--- src/rtl/snn_seq_pkg.sv ---
// Shared constants and state encoding for the LIF time-step sequencer.
package snn_seq_pkg;

  localparam int W5    = 5;
  localparam int ACC_W = 9;

  localparam logic [5:0] ADDR_THR = 6'd32;
  localparam logic [5:0] ADDR_DEC = 6'd33;
  localparam logic [5:0] ADDR_REF = 6'd34;

  localparam logic [4:0] THR_RST = 5'd8;
  localparam logic [2:0] DEC_RST = 3'd1;
  localparam logic [4:0] REF_RST = 5'd2;

  typedef enum logic [2:0] {
    ST_IDLE    = 3'd0,
    ST_ACCUM   = 3'd1,
    ST_FIRE    = 3'd2,
    ST_CAPTURE = 3'd3,
    ST_DONE    = 3'd4
  } seq_state_t;

endpackage

--- src/rtl/lif_step_sequencer_sat_clamp5.sv ---
// Saturating clamp of a 9-bit signed accumulator into the 5-bit signed
// neuron current range [-16, +15].
module sat_clamp5
  import snn_seq_pkg::*;
(
  input  logic signed [ACC_W-1:0] din,
  output logic signed [W5-1:0]    dout
);

  localparam logic signed [ACC_W-1:0] MAX_V = 9'sd15;
  localparam logic signed [ACC_W-1:0] MIN_V = -9'sd16;

  // Saturate above +15 and below -16, pass the low bits through otherwise
  always_comb begin
    if (din > MAX_V) begin
      dout = 5'sd15;
    end else if (din < MIN_V) begin
      dout = 5'b10000;
    end else begin
      dout = din[W5-1:0];
    end
  end

endmodule

--- src/rtl/lif_step_sequencer.sv ---
// Time-step sequencer: accumulates weighted input spikes per neuron, fires the
// attached LIF neurons for one cycle and captures their spike outputs.
module lif_step_sequencer
  import snn_seq_pkg::*;
#(
  parameter int N_IN  = 8,
  parameter int N_OUT = 4
) (
  input  logic                  clk,
  input  logic                  reset,
  input  logic                  start,
  input  logic [N_IN-1:0]       in_spikes,
  output logic                  busy,
  output logic                  done,
  output logic [N_OUT-1:0]      out_spikes,
  input  logic                  cfg_we,
  input  logic [5:0]            cfg_addr,
  input  logic [4:0]            cfg_wdata,
  output logic [N_OUT-1:0]      nrn_enable,
  output logic [N_OUT*W5-1:0]   nrn_current,
  output logic [4:0]            nrn_threshold,
  output logic [2:0]            nrn_decay,
  output logic [4:0]            nrn_refractory,
  input  logic [N_OUT-1:0]      nrn_spike
);

  localparam int IDX_W = (N_IN > 1) ? $clog2(N_IN) : 1;
  localparam int N_W   = N_OUT * N_IN;

  seq_state_t              state_r;
  seq_state_t              state_next_s;
  logic [IDX_W-1:0]        idx_r;
  logic [N_IN-1:0]         spikes_r;
  logic signed [ACC_W-1:0] acc_r [N_OUT];
  logic [W5-1:0]           w_r [N_W];
  logic [4:0]              thr_r;
  logic [2:0]              dec_r;
  logic [4:0]              ref_r;
  logic [N_OUT-1:0]        out_r;
  logic                    busy_s, done_s, enable_s;
  logic                    busy_r, done_r, enable_r;
  logic                    last_idx_s;
  logic                    spike_sel_s;
  logic [W5-1:0]           wsel_s [N_OUT];

  assign last_idx_s = (idx_r == IDX_W'(N_IN - 1));

  // State register
  always_ff @(posedge clk or posedge reset) begin
    if (reset) begin
      state_r <= ST_IDLE;
    end else begin
      state_r <= state_next_s;
    end
  end

  // Next-state logic
  always_comb begin
    state_next_s = state_r;
    case (state_r)
      ST_IDLE: begin
        if (start) state_next_s = ST_ACCUM;
        else       state_next_s = ST_IDLE;
      end
      ST_ACCUM: begin
        if (last_idx_s) state_next_s = ST_FIRE;
        else            state_next_s = ST_ACCUM;
      end
      ST_FIRE:    state_next_s = ST_CAPTURE;
      ST_CAPTURE: state_next_s = ST_DONE;
      ST_DONE:    state_next_s = ST_IDLE;
      default:    state_next_s = ST_IDLE;
    endcase
  end

  // Status decode from the next state so the flags come straight out of flops
  always_comb begin
    busy_s   = (state_next_s != ST_IDLE);
    done_s   = (state_next_s == ST_DONE);
    enable_s = (state_next_s == ST_FIRE);
  end

  // Status flag registers
  always_ff @(posedge clk or posedge reset) begin
    if (reset) begin
      busy_r   <= 1'b0;
      done_r   <= 1'b0;
      enable_r <= 1'b0;
    end else begin
      busy_r   <= busy_s;
      done_r   <= done_s;
      enable_r <= enable_s;
    end
  end

  // Select the latched spike bit and each neuron's weight for the current idx
  always_comb begin
    spike_sel_s = 1'b0;
    for (int j = 0; j < N_OUT; j++) begin
      wsel_s[j] = {W5{1'b0}};
    end
    for (int i = 0; i < N_IN; i++) begin
      spike_sel_s = spike_sel_s | (spikes_r[i] & (idx_r == IDX_W'(i)));
      for (int j = 0; j < N_OUT; j++) begin
        wsel_s[j] = wsel_s[j] | (w_r[j*N_IN+i] & {W5{idx_r == IDX_W'(i)}});
      end
    end
  end

  // Step datapath: latch inputs, accumulate weights, capture neuron spikes
  always_ff @(posedge clk or posedge reset) begin
    if (reset) begin
      idx_r    <= {IDX_W{1'b0}};
      spikes_r <= {N_IN{1'b0}};
      out_r    <= {N_OUT{1'b0}};
      for (int j = 0; j < N_OUT; j++) begin
        acc_r[j] <= 9'sd0;
      end
    end else begin
      case (state_r)
        ST_IDLE: begin
          if (start) begin
            spikes_r <= in_spikes;
            idx_r    <= {IDX_W{1'b0}};
            for (int j = 0; j < N_OUT; j++) begin
              acc_r[j] <= 9'sd0;
            end
          end
        end
        ST_ACCUM: begin
          idx_r <= idx_r + IDX_W'(1);
          if (spike_sel_s) begin
            for (int j = 0; j < N_OUT; j++) begin
              acc_r[j] <= acc_r[j] + ACC_W'($signed(wsel_s[j]));
            end
          end
        end
        ST_CAPTURE: out_r <= nrn_spike;
        default: begin
        end
      endcase
    end
  end

  // Configuration registers, writable only while idle
  always_ff @(posedge clk or posedge reset) begin
    if (reset) begin
      for (int k = 0; k < N_W; k++) begin
        w_r[k] <= {W5{1'b0}};
      end
      thr_r <= THR_RST;
      dec_r <= DEC_RST;
      ref_r <= REF_RST;
    end else if (cfg_we && !busy_r) begin
      for (int k = 0; k < N_W; k++) begin
        if (cfg_addr == 6'(k)) w_r[k] <= cfg_wdata;
      end
      if (cfg_addr == ADDR_THR) thr_r <= cfg_wdata;
      if (cfg_addr == ADDR_DEC) dec_r <= cfg_wdata[2:0];
      if (cfg_addr == ADDR_REF) ref_r <= cfg_wdata;
    end
  end

  for (genvar j = 0; j < N_OUT; j++) begin : g_clamp
    sat_clamp5 u_clamp (
      .din  (acc_r[j]),
      .dout (nrn_current[W5*j +: W5])
    );
  end

  assign busy           = busy_r;
  assign done           = done_r;
  assign nrn_enable     = {N_OUT{enable_r}};
  assign out_spikes     = out_r;
  assign nrn_threshold  = thr_r;
  assign nrn_decay      = dec_r;
  assign nrn_refractory = ref_r;

endmodule

--- config.mk ---
export PLATFORM = ihp-sg13g2
export DESIGN_NAME = lif_step_sequencer
export DESIGN_NICKNAME = d
export VERILOG_FILES = /design/src/rtl/snn_seq_pkg.sv /design/src/rtl/lif_step_sequencer_sat_clamp5.sv /design/src/rtl/lif_step_sequencer.sv
export SDC_FILE = /design/constraint.sdc
export NUM_CORES = 1
export LEC_CHECK = 0
export ABC_AREA = 1
export BUFFER_PORTS_ARGS = -buffer_cell sg13g2_buf_2
export CAP_MARGIN = 5
export CORE_UTILIZATION = 30
export CTS_CLUSTER_DIAMETER = 40
export DETAILED_ROUTE_END_ITERATION = 8
export PLACE_DENSITY_LB_ADDON = 0.25
export SLEW_MARGIN = 20
export SYNTH_ARGS = -nofsm -noshare
export SYNTH_HDL_FRONTEND = slang
export SYNTH_SLANG_ARGS = --single-unit
--- constraint.sdc ---
create_clock -name clk -period 8.6 [get_ports clk]
set_input_delay 0.43 -clock clk [delete_from_list [all_inputs] [get_ports clk]]
set_output_delay 0.43 -clock clk [all_outputs]
set_load 0.01 [all_outputs]
* Word level (Yosys, flattened, before mapping) *
Index checks and enable logic that the tools add are counted.

operators by class
  add/sub/neg operators = 5
  order comparisons = 8
  equal/unequal tests = 48
  muxes and demuxes = 16
  bitwise operators = 75
  reductions and logical operators = 45

operator list
  cell                  number
  $and A5 B5 Y5         32
  $or A5 B5 Y5          28
  $eq A6 B5 Y1 const B  16
  $reduce_and A2 Y1     37
  $mux W36              2
  $pmux W36 S2          1
  $eq A6 B4 Y1 const B  8
  $mux W5               8
  $add A9 B5 Y9         4
  $gt A9 B5 Y1 const B  4
  $lt A9 B5 Y1 const B  4
  $eq A6 B3 Y1 const B  4
  $eq A6 B6 Y1 const B  3
  $eq A3 B2 Y1 const B  5
  $eq A3 B3 Y1 const B  5
  $eq A6 B2 Y1 const B  2
  $pmux W3 S4           1
  $and A1 B1 Y1         8
  $or A1 B1 Y1          7
  $eq A3 B1 Y1 const B  2
  $eq A6 B1 Y1 const B  1
  $logic_not A3 Y1      2
  $logic_not A6 Y1      1
  $pmux W3 S2           1
  10 further kinds      11

word-level totals
  flip-flop bits (word level) = 230
  input bits = 27
  output and inout port bits = 43
  word-level logic and storage cells = 243

* Longest topological paths before layout *
  word-level depth = 12
  mapped depth = 23
  depth with buffers taken out = 21

* Modules after synthesis *
From an unflattened synthesis, not the netlist that was laid out.

second synthesis, totals
  cell total of the unflattened synthesis = 1,363
  area, all modules = 21,041.9 µm²

by module, submodules not included
  module              times used  cells an instance  area an instance (µm²)  sequential area each (µm²)
  lif_step_sequencer  1           1,291              20,374.2                11,218.4
  sat_clamp5          4           18                 166.9                   0.0

* Worst setup path before layout *
OpenSTA, ideal clock, no wires.

  path kind = register to register
  start = register idx_r[1]
  end = register acc_r[8] (netlist name)
  setup time = 119 ps
  data arrival time = 1,589 ps
  required time = 8,481 ps
  slack = 6,892 ps
  stages on the path, launching flop included = 23
  buffers on the path = 3
  clock period less this slack = 1,708 ps
  path through = dfrbpq_1 buf_16 nand2_2 nor2b_2 buf_4 buf_4 a22oi_1 and2_1 nand2_1 xnor2_1 nand2_2 nand2_2 nand2_2 nand2_2 nand2_2 nand2_2 nand2_2 nand2_2 nand3_1 nand2_1 nand2_1 nand3_1 nand2_2

on the way
  cells in the longest elaborated chain, start to end = 12
  elaborated cells between the ends (all ways) = 43
  those cells by class = add/sub: 1; eq/ne: 8; mux: 2; bitwise: 30; reduce/logical: 2

ends and longest elaborated chain
  what                                              line                                                  text
  start, declared                                   lif_step_sequencer.sv:32                              logic [IDX_W-1:0] idx_r;
  start signal, assigned                            lif_step_sequencer.sv:113                             idx_r <= {IDX_W{1'b0}};
  start signal, assigned                            lif_step_sequencer.sv:124                             idx_r <= {IDX_W{1'b0}};
  start signal, assigned                            lif_step_sequencer.sv:131                             idx_r <= idx_r + IDX_W'(1);
  $eq A3 B1 Y1 or $logic_not A3 Y1 (tied branches)  lif_step_sequencer.sv:103, lif_step_sequencer.sv:105
  $and A5 B5 Y5                                     lif_step_sequencer.sv:105                             wsel_s[j] = wsel_s[j] | (w_r[j*N_IN+i] & {W5{idx_r == IDX_W'(i)}});
  $or A5 B5 Y5 (7 in series)                        lif_step_sequencer.sv:105
  $add A9 B5 Y9                                     lif_step_sequencer.sv:134                             acc_r[j] <= acc_r[j] + ACC_W'($signed(wsel_s[j]));
  $mux W36                                          lif_step_sequencer.sv:132                             if (spike_sel_s) begin
  $pmux W36 S2                                      lif_step_sequencer.sv:120                             case (state_r)
  end signal, assigned by index                     lif_step_sequencer.sv:134
  end, declared                                     lif_step_sequencer.sv:34                              logic signed [ACC_W-1:0] acc_r [N_OUT];

Parallel ways exist; a longest one is shown, timed or not. The select of a mux whose other input is x is not followed.
A chain may end at the register's enable or synchronous reset.

* Worst setup path in the final report *
  start = register idx_r[2]
  end = register acc_r[26] (netlist name)

Same word-level chain as after synthesis.

==> results.json <==
{
  "seqPwrFrac": 0.442,
  "fanout_violations": 0,
  "wl_per_cell_um": 29.3,
  "tightest_slew_ps": 751,
  "cp_max_fo": 8,
  "initial_core_util": 0.304,
  "cts.sinks": 229,
  "clkPwrFrac": 0.356,
  "port_buffers": 69,
  "ff2ff_setup_slack_ps": 5910,
  "die_x_um": 299,
  "setup_viol": 0,
  "syn_inst": 1366,
  "power.share.combinational": 0.201,
  "cp-start-kind": "flip-flop",
  "cts_setup_buffers": 0,
  "finalNetCount": 1558,
  "wl_metal2_um": 23500,
  "ys_seq_area_frac": 0.537,
  "firstDrtPassIters": 4,
  "hold_violations": 0,
  "cp.arrival_ps": 2900,
  "htreeDepth": 3,
  "status": "complete, no violations",
  "viasPerCell": 6.17,
  "n_antenna_cell": 0,
  "cts_made_buffers": 56,
  "gp_congestion": 0.460,
  "fp-row-count": 69,
  "drv_cap": 0,
  "yosysUniqueCellTypes": 31,
  "swShare": 0.255,
  "reg2reg_to": "acc_r[26]",
  "root_buffer": "buf_8",
  "synth.top_cell.area_share": 0.537,
  "whs_path_depth": 2,
  "cts_hold_buf": 0,
  "grt_max_degree": 9,
  "area_delta_synth_final_pct": 17.5,
  "ys_ff_latch": 229,
  "synthesis.nets": 1393,
  "grt_remaining_overflow": 0,
  "antenna_found_initial": 0,
  "first_global_vias": 9894,
  "drc": 0,
  "ys_warn_count": 1,
  "cellPowerDensity_nw_per_um2": 166,
  "fp.dieH_um": 299,
  "via_count": 9655,
  "slew-limit-headroom": 0.700,
  "skew_ps": 12.6,
  "yosys-top-cells-area": "dfrbpq_1, nand2_1, o21ai_1",
  "hp-start": "cfg_wdata[3]",
  "die_area_um2": 89300,
  "num-fill-cells": 4445,
  "fin_crit_sh": 0.312,
  "track_usage": 0.0669,
  "wl_metal4_um": 961,
  "wirelength_um": 45900,
  "tap_cells": 0,
  "syn_area_per_cell_um2": 15.3,
  "holdCritPathClass": "in -> reg",
  "mappedNetlistArea_um2": 20900,
  "r2r_cells": 22,
  "clk_latency_ps": 330,
  "route.metal3.wl_um": 21500,
  "ant_nets": 0,
  "drt_iter0_markers": 410,
  "drv_slew": 0,
  "core_area_um2": 68700,
  "endpoint_kind": "flip-flop",
  "final_util": 0.357,
  "holdPathEnd": "nrn_threshold[3]",
  "clk_path_buf_depth": 3,
  "dp_hpwl_um": 34900,
  "final_cells": 1565,
  "yosysTopAreaCell": "dfrbpq_1",
  "dp_cells": 1473,
  "p_int_mw": 3.04,
  "period_needed_ps": 2690,
  "irDropWorstVdd_mv": 2.18,
  "r2r-start": "idx_r[2]",
  "fmax_ghz": 0.372,
  "setup_tns_ps": 0,
  "worstSetupPathType": "reg -> reg",
  "clk_pin_slew_ps": 20,
  "io_pins": 70,
  "cts_tree": "built",
  "required_ps": 8810,
  "grt_setup_unrepaired": "no",
  "leakagePower_nw": 2890,
  "switching_power_mw": 1.04,
  "grt_pass1_wl_um": 69600,
  "drive_gt1_frac": 0.132,
  "cts_repair_resize_count": 0
}
## final cells by class
type                            instances  area (um2)  share of cell area
Inverter                               99         559              0.0228
Multi-Input combinational cell        951        8310               0.339
Sequential cell                       229       11200               0.457
Timing Repair Buffer                  194        1530              0.0624
Clock inverter                         23         172             0.00702
Clock buffer                           69        2760               0.112
## through the flow
step	setup WS [ps]	hold WS, ps	area, um2	total power, mW
5_1_grt	5580	211	24600	4.26
4_1_cts	5940	223	24600	4.11
6_report	5910	254	24600	4.09
2_1_floorplan	4090	266	20900	2.37
3_5_place_dp	5940	279	21600	2.65
3_3_place_gp	6020	276	21600	2.64
## synthesized netlist by cell type (all sizes together)
cell type	number
a21o	1
a21oi	39
a221oi	1
a22oi	36
and2	10
buf	87
dfrbpq	229
inv	99
mux2	12
nand2	401
nand2b	12
nand3	52
nand3b	7
nand4	7
nor2	55
nor2b	24
nor3	17
nor4	2
o21ai	256
or2	1
xnor2	18
## how the worst max path moves through the flow
stage | startpoint | to | slack, ps | depth (start not counted)
after CTS | idx_r[1] | acc_r[18] | 5940 | 13
final | idx_r[2] | acc_r[26] | 5910 | 22
after global placement | idx_r[1] | acc_r[18] | 6020 | 13
after global routing | idx_r[2] | acc_r[26] | 5580 | 22
after detailed placement | idx_r[1] | acc_r[18] | 5940 | 13
after floorplan | reset | acc_r[0] | 4090 | 1
## metal layers
layer   up-vias  part of all wire  GRT usage
Metal5        -                 0          0
Metal4        0             0.021          0
Metal3      144              0.47      0.114
Metal2     4480              0.51      0.158
Metal1     5031                 -          -
## cells by family (layout without fill, tap and decap cells)
group | Yosys count | in the layout | share of synthesized area
flops | 229 | 229 | 0.537
mux | 12 | 12 | 0.0104
xor+xnor | 18 | 18 | 0.0125
compound gates | 333 | 333 | 0.148
buf+inv | 186 | 385 | 0.0651
simple gates | 588 | 588 | 0.227
## critical path, stage by stage, from the launching register on
cell and delay [ps]:
dfrbpq_1 270, inv_1 140, nor3_1 600, buf_1 280, nand2_1 100, o21ai_1 80, nor2_1 110, nand2_1 70
nand2_1 60, nand2_1 60, nand2_2 70, nand2_2 60, nand2_2 50, nand2_2 50, nand2_2 60, nand3_1 60
nand3_1 160, nand2_2 70, nand2_2 60, nand2_1 40, nand2_1 50, nand3_1 40, nand2_1 50
## placed cells by master, fill, tap and decap left out, drive strengths merged
| master | netlist | routed |
|---|---|---|
| nand4 | 7 | 7 |
| buf | 87 | 263 |
| nand2b | 12 | 12 |
| dfrbpq | 229 | 229 |
| nor3 | 17 | 17 |
| a21oi | 39 | 39 |
| nand3b | 7 | 7 |
| nor2b | 24 | 24 |
| o21ai | 256 | 256 |
| a221oi | 1 | 1 |
| nor2 | 55 | 55 |
| a22oi | 36 | 36 |
| nor4 | 2 | 2 |
| a21o | 1 | 1 |
| nand2 | 401 | 401 |
| or2 | 1 | 1 |
| mux2 | 12 | 12 |
| nand3 | 52 | 52 |
| and2 | 10 | 10 |
| xnor2 | 18 | 18 |
| inv | 99 | 122 |
## flip-flops by register name (all words and copies together) (netlist names)
| name | flops |
|---|---|
| acc_r | 36 |
| busy | 1 |
| done | 1 |
| enable_r | 1 |
| idx_r | 3 |
| nrn_decay | 3 |
| nrn_refractory | 5 |
| nrn_threshold | 5 |
| out_spikes | 4 |
| spikes_r | 8 |
| state_r | 2 |
| w_r | 160 |
## power by group through the flow
| stage | logic, mW | clock network, mW | registers [mW] |
|---|---|---|---|
| after floorplan | 0.567 | 0 | 1.81 |
| after global placement | 0.821 | 0 | 1.82 |
| after detailed placement | 0.832 | 0 | 1.82 |
| after CTS | 0.837 | 1.46 | 1.81 |
| after global routing | 0.926 | 1.51 | 1.82 |
| final | 0.823 | 1.46 | 1.81 |
No activity file was read; power rests on OpenSTA's default activity.
